[config.mk]
export PLATFORM = ihp-sg13g2
export DESIGN_NAME = if_fetch_unit
export DESIGN_NICKNAME = d
export VERILOG_FILES = /design/src/rtl/if_fetch_unit.sv
export SDC_FILE = /design/constraint.sdc
export NUM_CORES = 1
export LEC_CHECK = 0
export BUFFER_PORTS_ARGS = -buffer_cell sg13g2_buf_4
export CAP_MARGIN = 20
export CORE_MARGIN = 20
export CORE_UTILIZATION = 55
export DETAILED_ROUTE_END_ITERATION = 8
export HOLD_SLACK_MARGIN = 0.1
export PLACE_DENSITY = 0.9
export SLEW_MARGIN = 20
export SYNTH_ARGS = -nofsm -noshare
export SYNTH_HDL_FRONTEND = slang
export SYNTH_SLANG_ARGS = --single-unit
[constraint.sdc]
create_clock -name clk -period 4.18 [get_ports clk]
set_input_delay 0.209 -clock clk [delete_from_list [all_inputs] [get_ports clk]]
set_output_delay 0.209 -clock clk [all_outputs]
set_load 0.01 [all_outputs]
[src/rtl/if_fetch_unit.sv]
// if_fetch_unit: instruction-fetch stage with PC, imem req/ready handshake and IF/ID register (optional skid buffer: FETCH_SKID_EN)
module if_fetch_unit #(
  parameter logic [31:0] RESET_PC   = 32'h0000_0000,
  parameter logic [31:0] EXC_VECTOR = 32'h0000_0180
) (
  input  logic        clk,
  input  logic        reset,
  input  logic        PC_Write,
  input  logic [1:0]  PC_Mux_select,
  input  logic        IF_ID_Stall,
  input  logic        IF_ID_Flush,
  input  logic        EPC_Selected,
  input  logic [31:0] branch_target,
  input  logic [31:0] jump_target,
  output logic        imem_req,
  output logic [31:0] imem_addr,
  input  logic        imem_ready,
  input  logic [31:0] imem_rdata,
  output logic [31:0] IF_ID_PC,
  output logic [31:0] IF_ID_Instr,
  output logic        IF_ID_Valid
);
  typedef enum logic [1:0] {S_RESET, S_FETCH, S_WAIT_DROP} state_t;
  state_t state, state_nx;
  logic [31:0] pc, drop_addr, target, skid_pc, skid_instr;
  logic redirect, hit, accept, skid_v, skid_take, skid_drain;
  always_ff @(posedge clk)
    state <= reset ? S_RESET : state_nx;
  always_comb begin
    redirect = state != S_RESET && (EPC_Selected || (PC_Write && (PC_Mux_select == 2'b01 || PC_Mux_select == 2'b10)));
    target   = (EPC_Selected ? EXC_VECTOR : PC_Mux_select == 2'b10 ? jump_target : branch_target) & ~32'h3;
    hit      = state == S_FETCH && imem_req && imem_ready && !redirect;
    accept   = hit && !IF_ID_Flush && !IF_ID_Stall;
    state_nx = state == S_RESET ? S_FETCH :
               state == S_FETCH ? (redirect && imem_req && !imem_ready ? S_WAIT_DROP : S_FETCH) :
               (imem_ready ? S_FETCH : S_WAIT_DROP);
  end
  // Request and address come only from registers; the stale address is held while draining
  assign imem_req  = state != S_RESET && !skid_v;
  assign imem_addr = state == S_WAIT_DROP ? drop_addr : pc;
`ifdef FETCH_SKID_EN
  assign skid_take  = hit && !IF_ID_Flush && IF_ID_Stall;
  assign skid_drain = skid_v && !IF_ID_Flush && !IF_ID_Stall && !redirect;
  always_ff @(posedge clk) begin
    if (reset) begin
      skid_v     <= 1'b0;
      skid_pc    <= '0;
      skid_instr <= '0;
    end else if (IF_ID_Flush || redirect) begin
      skid_v <= 1'b0;
    end else if (skid_take) begin
      skid_v     <= 1'b1;
      skid_pc    <= pc + 32'd4;
      skid_instr <= imem_rdata;
    end else if (skid_drain) begin
      skid_v <= 1'b0;
    end
  end
`else
  assign skid_v     = 1'b0;
  assign skid_take  = 1'b0;
  assign skid_drain = 1'b0;
  assign skid_pc    = '0;
  assign skid_instr = '0;
`endif
  always_ff @(posedge clk) begin
    if (reset) begin
      pc          <= RESET_PC;
      drop_addr   <= '0;
      IF_ID_PC    <= '0;
      IF_ID_Instr <= '0;
      IF_ID_Valid <= 1'b0;
    end else begin
      if (state == S_FETCH && state_nx == S_WAIT_DROP) drop_addr <= pc;
      if (redirect) pc <= target;
      else if ((accept || skid_take) && PC_Write) pc <= pc + 32'd4;
      // Flush beats stall; an unstalled cycle without a delivered instruction inserts a bubble
      if (IF_ID_Flush) begin
        IF_ID_Valid <= 1'b0;
        IF_ID_Instr <= '0;
      end else if (!IF_ID_Stall) begin
        IF_ID_Valid <= accept || skid_drain;
        if (accept) begin
          IF_ID_PC    <= pc + 32'd4;
          IF_ID_Instr <= imem_rdata;
        end else if (skid_drain) begin
          IF_ID_PC    <= skid_pc;
          IF_ID_Instr <= skid_instr;
        end
      end
    end
  end
endmodule
==> impl_metrics.csv, run 1 <==
group,metric,value,unit
run_status,status,"finished with violations",
run_status,violations,"max-fanout violations",
worst_hold_path,hp-class,"primary input to flop",
power,clockPowerShare,46.0,%
global_route,grt.overflow.total,0,
placed_design,place_hpwl,25450,microns
power,internal-power,2895,uW
clock_network,cts_made_buffers,49,
synth,synthTopCellsByArea,"dfrbpq_1 (48%), nand2_1 (10%), a21oi_1 (7.2%), mux2_1 (5.5%), o21ai_1 (4.7%)",
setup_path,critPathKind,"flop to flop",
clock_network,cts_tree,"done",
power,p_sw,627.4,uW
run,drv_cap,0,
synth,netlist_area,0.01288,sq mm
die,die-area,0.03726,sq mm
layout,mostFrequentLayoutCells,"buf_4 (194), nand2_1 (181), dfrbpq_1 (125), tiehi (125), a21oi_1 (102)",
global_route,grt_pass1_wl,57430,microns
power,ir_drop,3339,uV
layout,layout_commonest_cell,"buf_4",
power,swShare,17.81,%
clock_network,postCtsSetupRepairBufs,0,
synth,synth_flop_cell,"dfrbpq_1",
die,die_height,193.0,microns
power,power_leakage,0.4155,uW
drt,wl,38420,microns
timing,finClkSkew,0.01514,ns
drt,vias_per_cell,6.265,
setup_path,critPathMaxFanout,7,
global_route,grt-busiest-layer,"Metal2",
die,nWellTaps,0,
power,power_frac_comb,7.0,%
timing,min_period,2.114,ns
global_route,grtUsageTotal,13.72,%
placed_design,gp_congestion,0.5235,
timing,setup-tns-final,0,ns
synth,synthCells,842,
drt,ant_nets,0,
drt,drt-initial-drc-count,625,
global_route,grtUsagemetal3,18.58,%
layout,final_net_count,1345,
layout,nFillCells,827,
synth,ys_seq_area_share,47.55,%
layout,drive_gt1_share,20.06,%
timing,setup_violations,0,
timing,fanout_violations,1,
layout,areaGrowthSynthToFinish,44.05,%
drt,drtPass1Iterations,5,
clock_network,root_buffer,"buf_8",
timing,relSlewSlack,74.49,%
synth,avgSynthCellArea,15.30,sq um
setup_path,worstSetupStartpointType,"flop",
synth,synth-seq-cells,125,
layout,antenna_cells,0,
placed_design,dp_cells,1154,
synth,yosysTopAreaCell,"dfrbpq_1",
setup_path,endpoint_kind,"flop",
clock_network,cts_resized,0,
die,io_pins,203,
die,dieWidth,193.0,microns
global_route,grt_pass1_vias,7596,
placed_design,io_buffers,194,
setup_path,arrival,2.32,ns
global_route,grt_max_degree,17,
layout,layout.cells.non_filler,1241,
setup_path,cp.required,4.39,ns
drt,route.detailed.drc,0,
timing,hold_violations,0,
die,core,0.02250,sq mm
global_route,grtUsagemetal2,36.70,%
die,num_rows,39,
global_route,antenna_found_initial,0,
drt,vias,7775,
timing,rsz0062_at_grt,"no",
timing,tightest_slew,0.6397,ns
timing,final_max_slew_viol_count,0,
global_route,metal4_usage,1.754,%
synth,synth_top_area_share,47.55,%
power,power_density,189.9,mW/mm^2
clock_network,clock-sinks,125,
timing,fmax,473.0,MHz
clock_network,clockBufferDepth,3,
clock_network,htree_levels,5,
power,seq_power_share,47.0,%
die,initial_core_util,57.23,%
clock_network,clkSlewWorstSetupHoldPaths,0.03,ns
synth,yosysWarnings,1,
synth,yosysUniqueCellTypes,33,
drt,avgRoutedWirePerCell,30.96,microns
timing,finalCritPeriodShare,50.58,%
clock_network,clock_latency,0.37,ns
==> per-layer routing <==
metal,part of all wire [%],routed length [microns]
Metal3,38,14580
Metal4,9.4,3618
Metal2,52,19990
Metal5,0.60,230
==> final timing paths <==
check / start / to / slack (ns) / cells after the start
max: state[1] / pc[26] / 2.07 / 8
max reg2reg: state[1] / pc[26] / 2.07 / 8
min reg2reg: drop_addr[20] / drop_addr[20] / 0.29 / 2
min: EPC_Selected / pc[2] / 0.18 / 4
==> flip-flops by register name (all words and copies together) (netlist names) <==
name / flops
IF_ID_Instr: 32
IF_ID_PC: 30
state: 2
pc: 30
IF_ID_Valid: 1
drop_addr: 30
==> critical path, stage by stage (launching register included) <==
cell and delay, ns:
dfrbpq_1 0.23, nor2_1 0.09, nor4_1 0.53, buf_1 0.28
buf_1 0.17, buf_1 0.18, nand2_1 0.13, a21o_1 0.16
a221oi_1 0.17
==> cell type report <==
type | instances | area, sq um | share of cell area [%]
clock buffer | 49 | 1504 | 8.108
clock inverter | 3 | 16.33 | 0.08802
inverter | 21 | 114.3 | 0.6161
multi-input combinational | 609 | 5919 | 31.90
sequential | 125 | 6124 | 33.01
tie | 129 | 936.2 | 5.046
timing repair buffer | 305 | 3939 | 21.23
==> Yosys cell counts (3+ instances only) <==
library cell  number
buf_4              6
mux2_1            39
nor2_1            35
a21oi_1          102
nand2_1          181
nor3_1            24
or2_1              3
nand2b_1           6
o21ai_1           67
a21o_1            12
dfrbpq_1         125
a221oi_1          12
and2_1            13
nand4_1           19
nor4_1             5
inv_1             21
a22oi_1           13
buf_2              8
and3_1             6
xnor2_1           22
nor4_2             4
nor2b_1            8
xor2_1             4
nand3_1           27
buf_1             69
==> metrics by stage <==
step | power (uW) | cell area [sq um] | setup slack [ns] | hold slack, ns | util [%]
after CTS | 3490 | 18550 | 2.229 | 0.1207 | 82.45
after detailed placement | 1876 | 16460 | 2.167 | 0.2873 | 73.15
after floorplan | 1775 | 13800 | 2.801 | 0.2778 | -
final | 3523 | 18550 | 2.066 | 0.1793 | 82.45
after global routing | 3602 | 18550 | 1.985 | 0.1599 | 82.45
after global placement | 1872 | 16460 | 2.179 | 0.2821 | 73.15
==> power by group through the flow <==
stage | logic [uW] | clock network [uW] | registers (uW)
global route | 265 | 1680 | 1660
CTS | 235 | 1600 | 1650
global placement | 207 | 0 | 1670
floorplan | 115 | 0 | 1660
detailed placement | 210 | 0 | 1670
finish | 246 | 1620 | 1650
==> kinds of logic (layout without fill, tap and decap cells) <==
family	Yosys count	after routing	synth area share, %
compound gates	206	206	15.54
other cells	2	129	0.1127
xor+xnor	26	26	2.931
flops	125	125	47.55
mux	40	40	5.650
simple gates	337	337	21.84
buf+inv	106	378	6.382
==> timing repair <==
item,4_1_cts,5_1_grt
setup endpoints to repair,0,0
hold endpoints to repair,39,0
hold buffers,35,0
(Power assumes the default switching activity.)
==> inputs of run 2 (changes only) <==
Settings changed: CORE_UTILIZATION 55 to 49, PLACE_DENSITY 0.9 to 0.85.
Clock period 4.18 ns to 1.9 ns, I/O delays scaled along.
==> impl_metrics.csv, run 2 (synthesis results as in run 1) <==
group,metric,value,unit
run_status,status,"finished with violations",
run_status,violations,"max-fanout violations",
drt,vias,7965,
timing,rsz0062_at_grt,"no",
global_route,antenna_found_initial,0,
setup_path,critPathKind,"flop to flop",
clock_network,clock_latency,0.37,ns
global_route,grtUsageTotal,12.47,%
timing,min_period,1.826,ns
placed_design,gp_congestion,0.5664,
drt,drt-initial-drc-count,623,
clock_network,cts_tree,"done",
die,dieWidth,202.1,microns
setup_path,worstSetupStartpointType,"flop",
clock_network,clkSlewWorstSetupHoldPaths,0.03,ns
drt,wl_metal2,19840,microns
power,ir_drop,7738,uV
clock_network,cts_made_buffers,49,
die,die-area,0.04085,sq mm
die,nWellTaps,0,
timing,tightest_slew,0.5558,ns
global_route,grt_max_degree,17,
placed_design,place_hpwl,26430,microns
setup_path,endpoint_kind,"flop",
layout,mostFrequentLayoutCells,"buf_4 (196), nand2_1 (180), dfrbpq_1 (125), tiehi (125), a21oi_1 (102)",
layout,largest_reg_flops,32,
layout,largest-register,"IF_ID_Instr",
setup_path,arrival,2.07,ns
drt,metal4_length,4190,microns
timing,setup_violations,0,
die,die_height,202.1,microns
drt,vias_per_cell,6.076,
timing,setup-tns-final,0,ns
layout,drive_gt1_share,20.06,%
drt,drtPass1Iterations,5,
timing,timing.hold.ws,0.1292,ns
drt,wl_metal3,14940,microns
timing,fanout_violations,1,
clock_network,clockBufferDepth,3,
power,power_density,399.3,mW/mm^2
drt,ant_nets,0,
clock_network,root_buffer,"buf_8",
power,power_leakage,0.5621,uW
clock_network,htree_levels,5,
placed_design,pre_cts_ws,0.1551,ns
timing,fmax,547.8,MHz
clock_network,clock-sinks,125,
layout,antenna_cells,0,
drt,wl,39170,microns
drt,route.detailed.drc,0,
global_route,grt_pass1_wl,58120,microns
global_route,grt.overflow.total,0,
placed_design,io_buffers,194,
setup_path,cp.required,2.15,ns
layout,areaGrowthSynthToFinish,52.24,%
timing,finClkSkew,0.01168,ns
timing,relSlewSlack,77.83,%
layout,post-route-util,76.35,%
drt,avgRoutedWirePerCell,29.88,microns
worst_hold_path,hp-class,"primary input to flop",
die,io_pins,203,
global_route,grt_pass1_vias,7821,
layout,final_area,0.01961,sq mm
timing,worst_slack,0.07444,ns
die,num_rows,42,
timing,hold_violations,0,
setup_path,critPathMaxFanout,8,
timing,finalCritPeriodShare,96.08,%
layout,final_net_count,1415,
die,initial_core_util,50.15,%
placed_design,place_area,0.01660,sq mm
layout,layout_commonest_cell,"buf_4",
timing,final_max_slew_viol_count,0,
die,core,0.02568,sq mm
run,drv_cap,0,
-- run 2: critical path, stage by stage (launching register included) --
cell	delay, ns
dfrbpq_1	0.24
o21ai_1	0.09
o21ai_1	0.32
buf_1	0.26
buf_1	0.20
a21o_1	0.11
nand2_1	0.05
dlygate4sd3_1	0.38
a21oi_1	0.06
-- run 2: per-layer routing --
metal   share of wire, %  global-route usage (%)  vias to the layer above
Metal1                 -                       -                     3787
Metal3                38                   16.77                      546
Metal2                51                   32.69                     3613
Metal4                11                   2.539                       19
Metal5              0.49                 0.07574                        -
-- run 2: repair_timing --
action,4_1_cts,5_1_grt
setup endpoints to repair,0,8
hold endpoints to repair,70,0
setup buffers,0,0
hold buffers,89,0
resized for setup,0,6
-- run 2: path summary, 6_finish.rpt --
kind,startpoint,end,slack (ns),cells after the start
max reg2reg,state[0],pc[8],0.07,8
min,jump_target[12],pc[12],0.13,4
min reg2reg,IF_ID_Instr[24],IF_ID_Instr[24],0.30,2
max,state[0],pc[8],0.07,8
-- run 2: area by class of cell --
type / instances / area, sq um
Multi-Input combinational cell: 609 / 5946
Tie cell: 129 / 936.2
Clock inverter: 3 / 16.33
Timing Repair Buffer: 375 / 4966
Fill cell: 1026 / 6075
Inverter: 21 / 114.3
Clock buffer: 49 / 1504
Sequential cell: 125 / 6124
-- run 2: power breakdown --
group          switching, uW  internal [uW]
sequential              27.2           3610
combinational            296            332
clock                   1070           2500
-- run 2: stage by stage --
step / std cells / total power (uW)
2_1_floorplan: 969 / 3904
6_report: 1311 / 7829
3_3_place_gp: 1170 / 4129
3_5_place_dp: 1170 / 4137
5_1_grt: 1311 / 8025
4_1_cts: 1311 / 7766
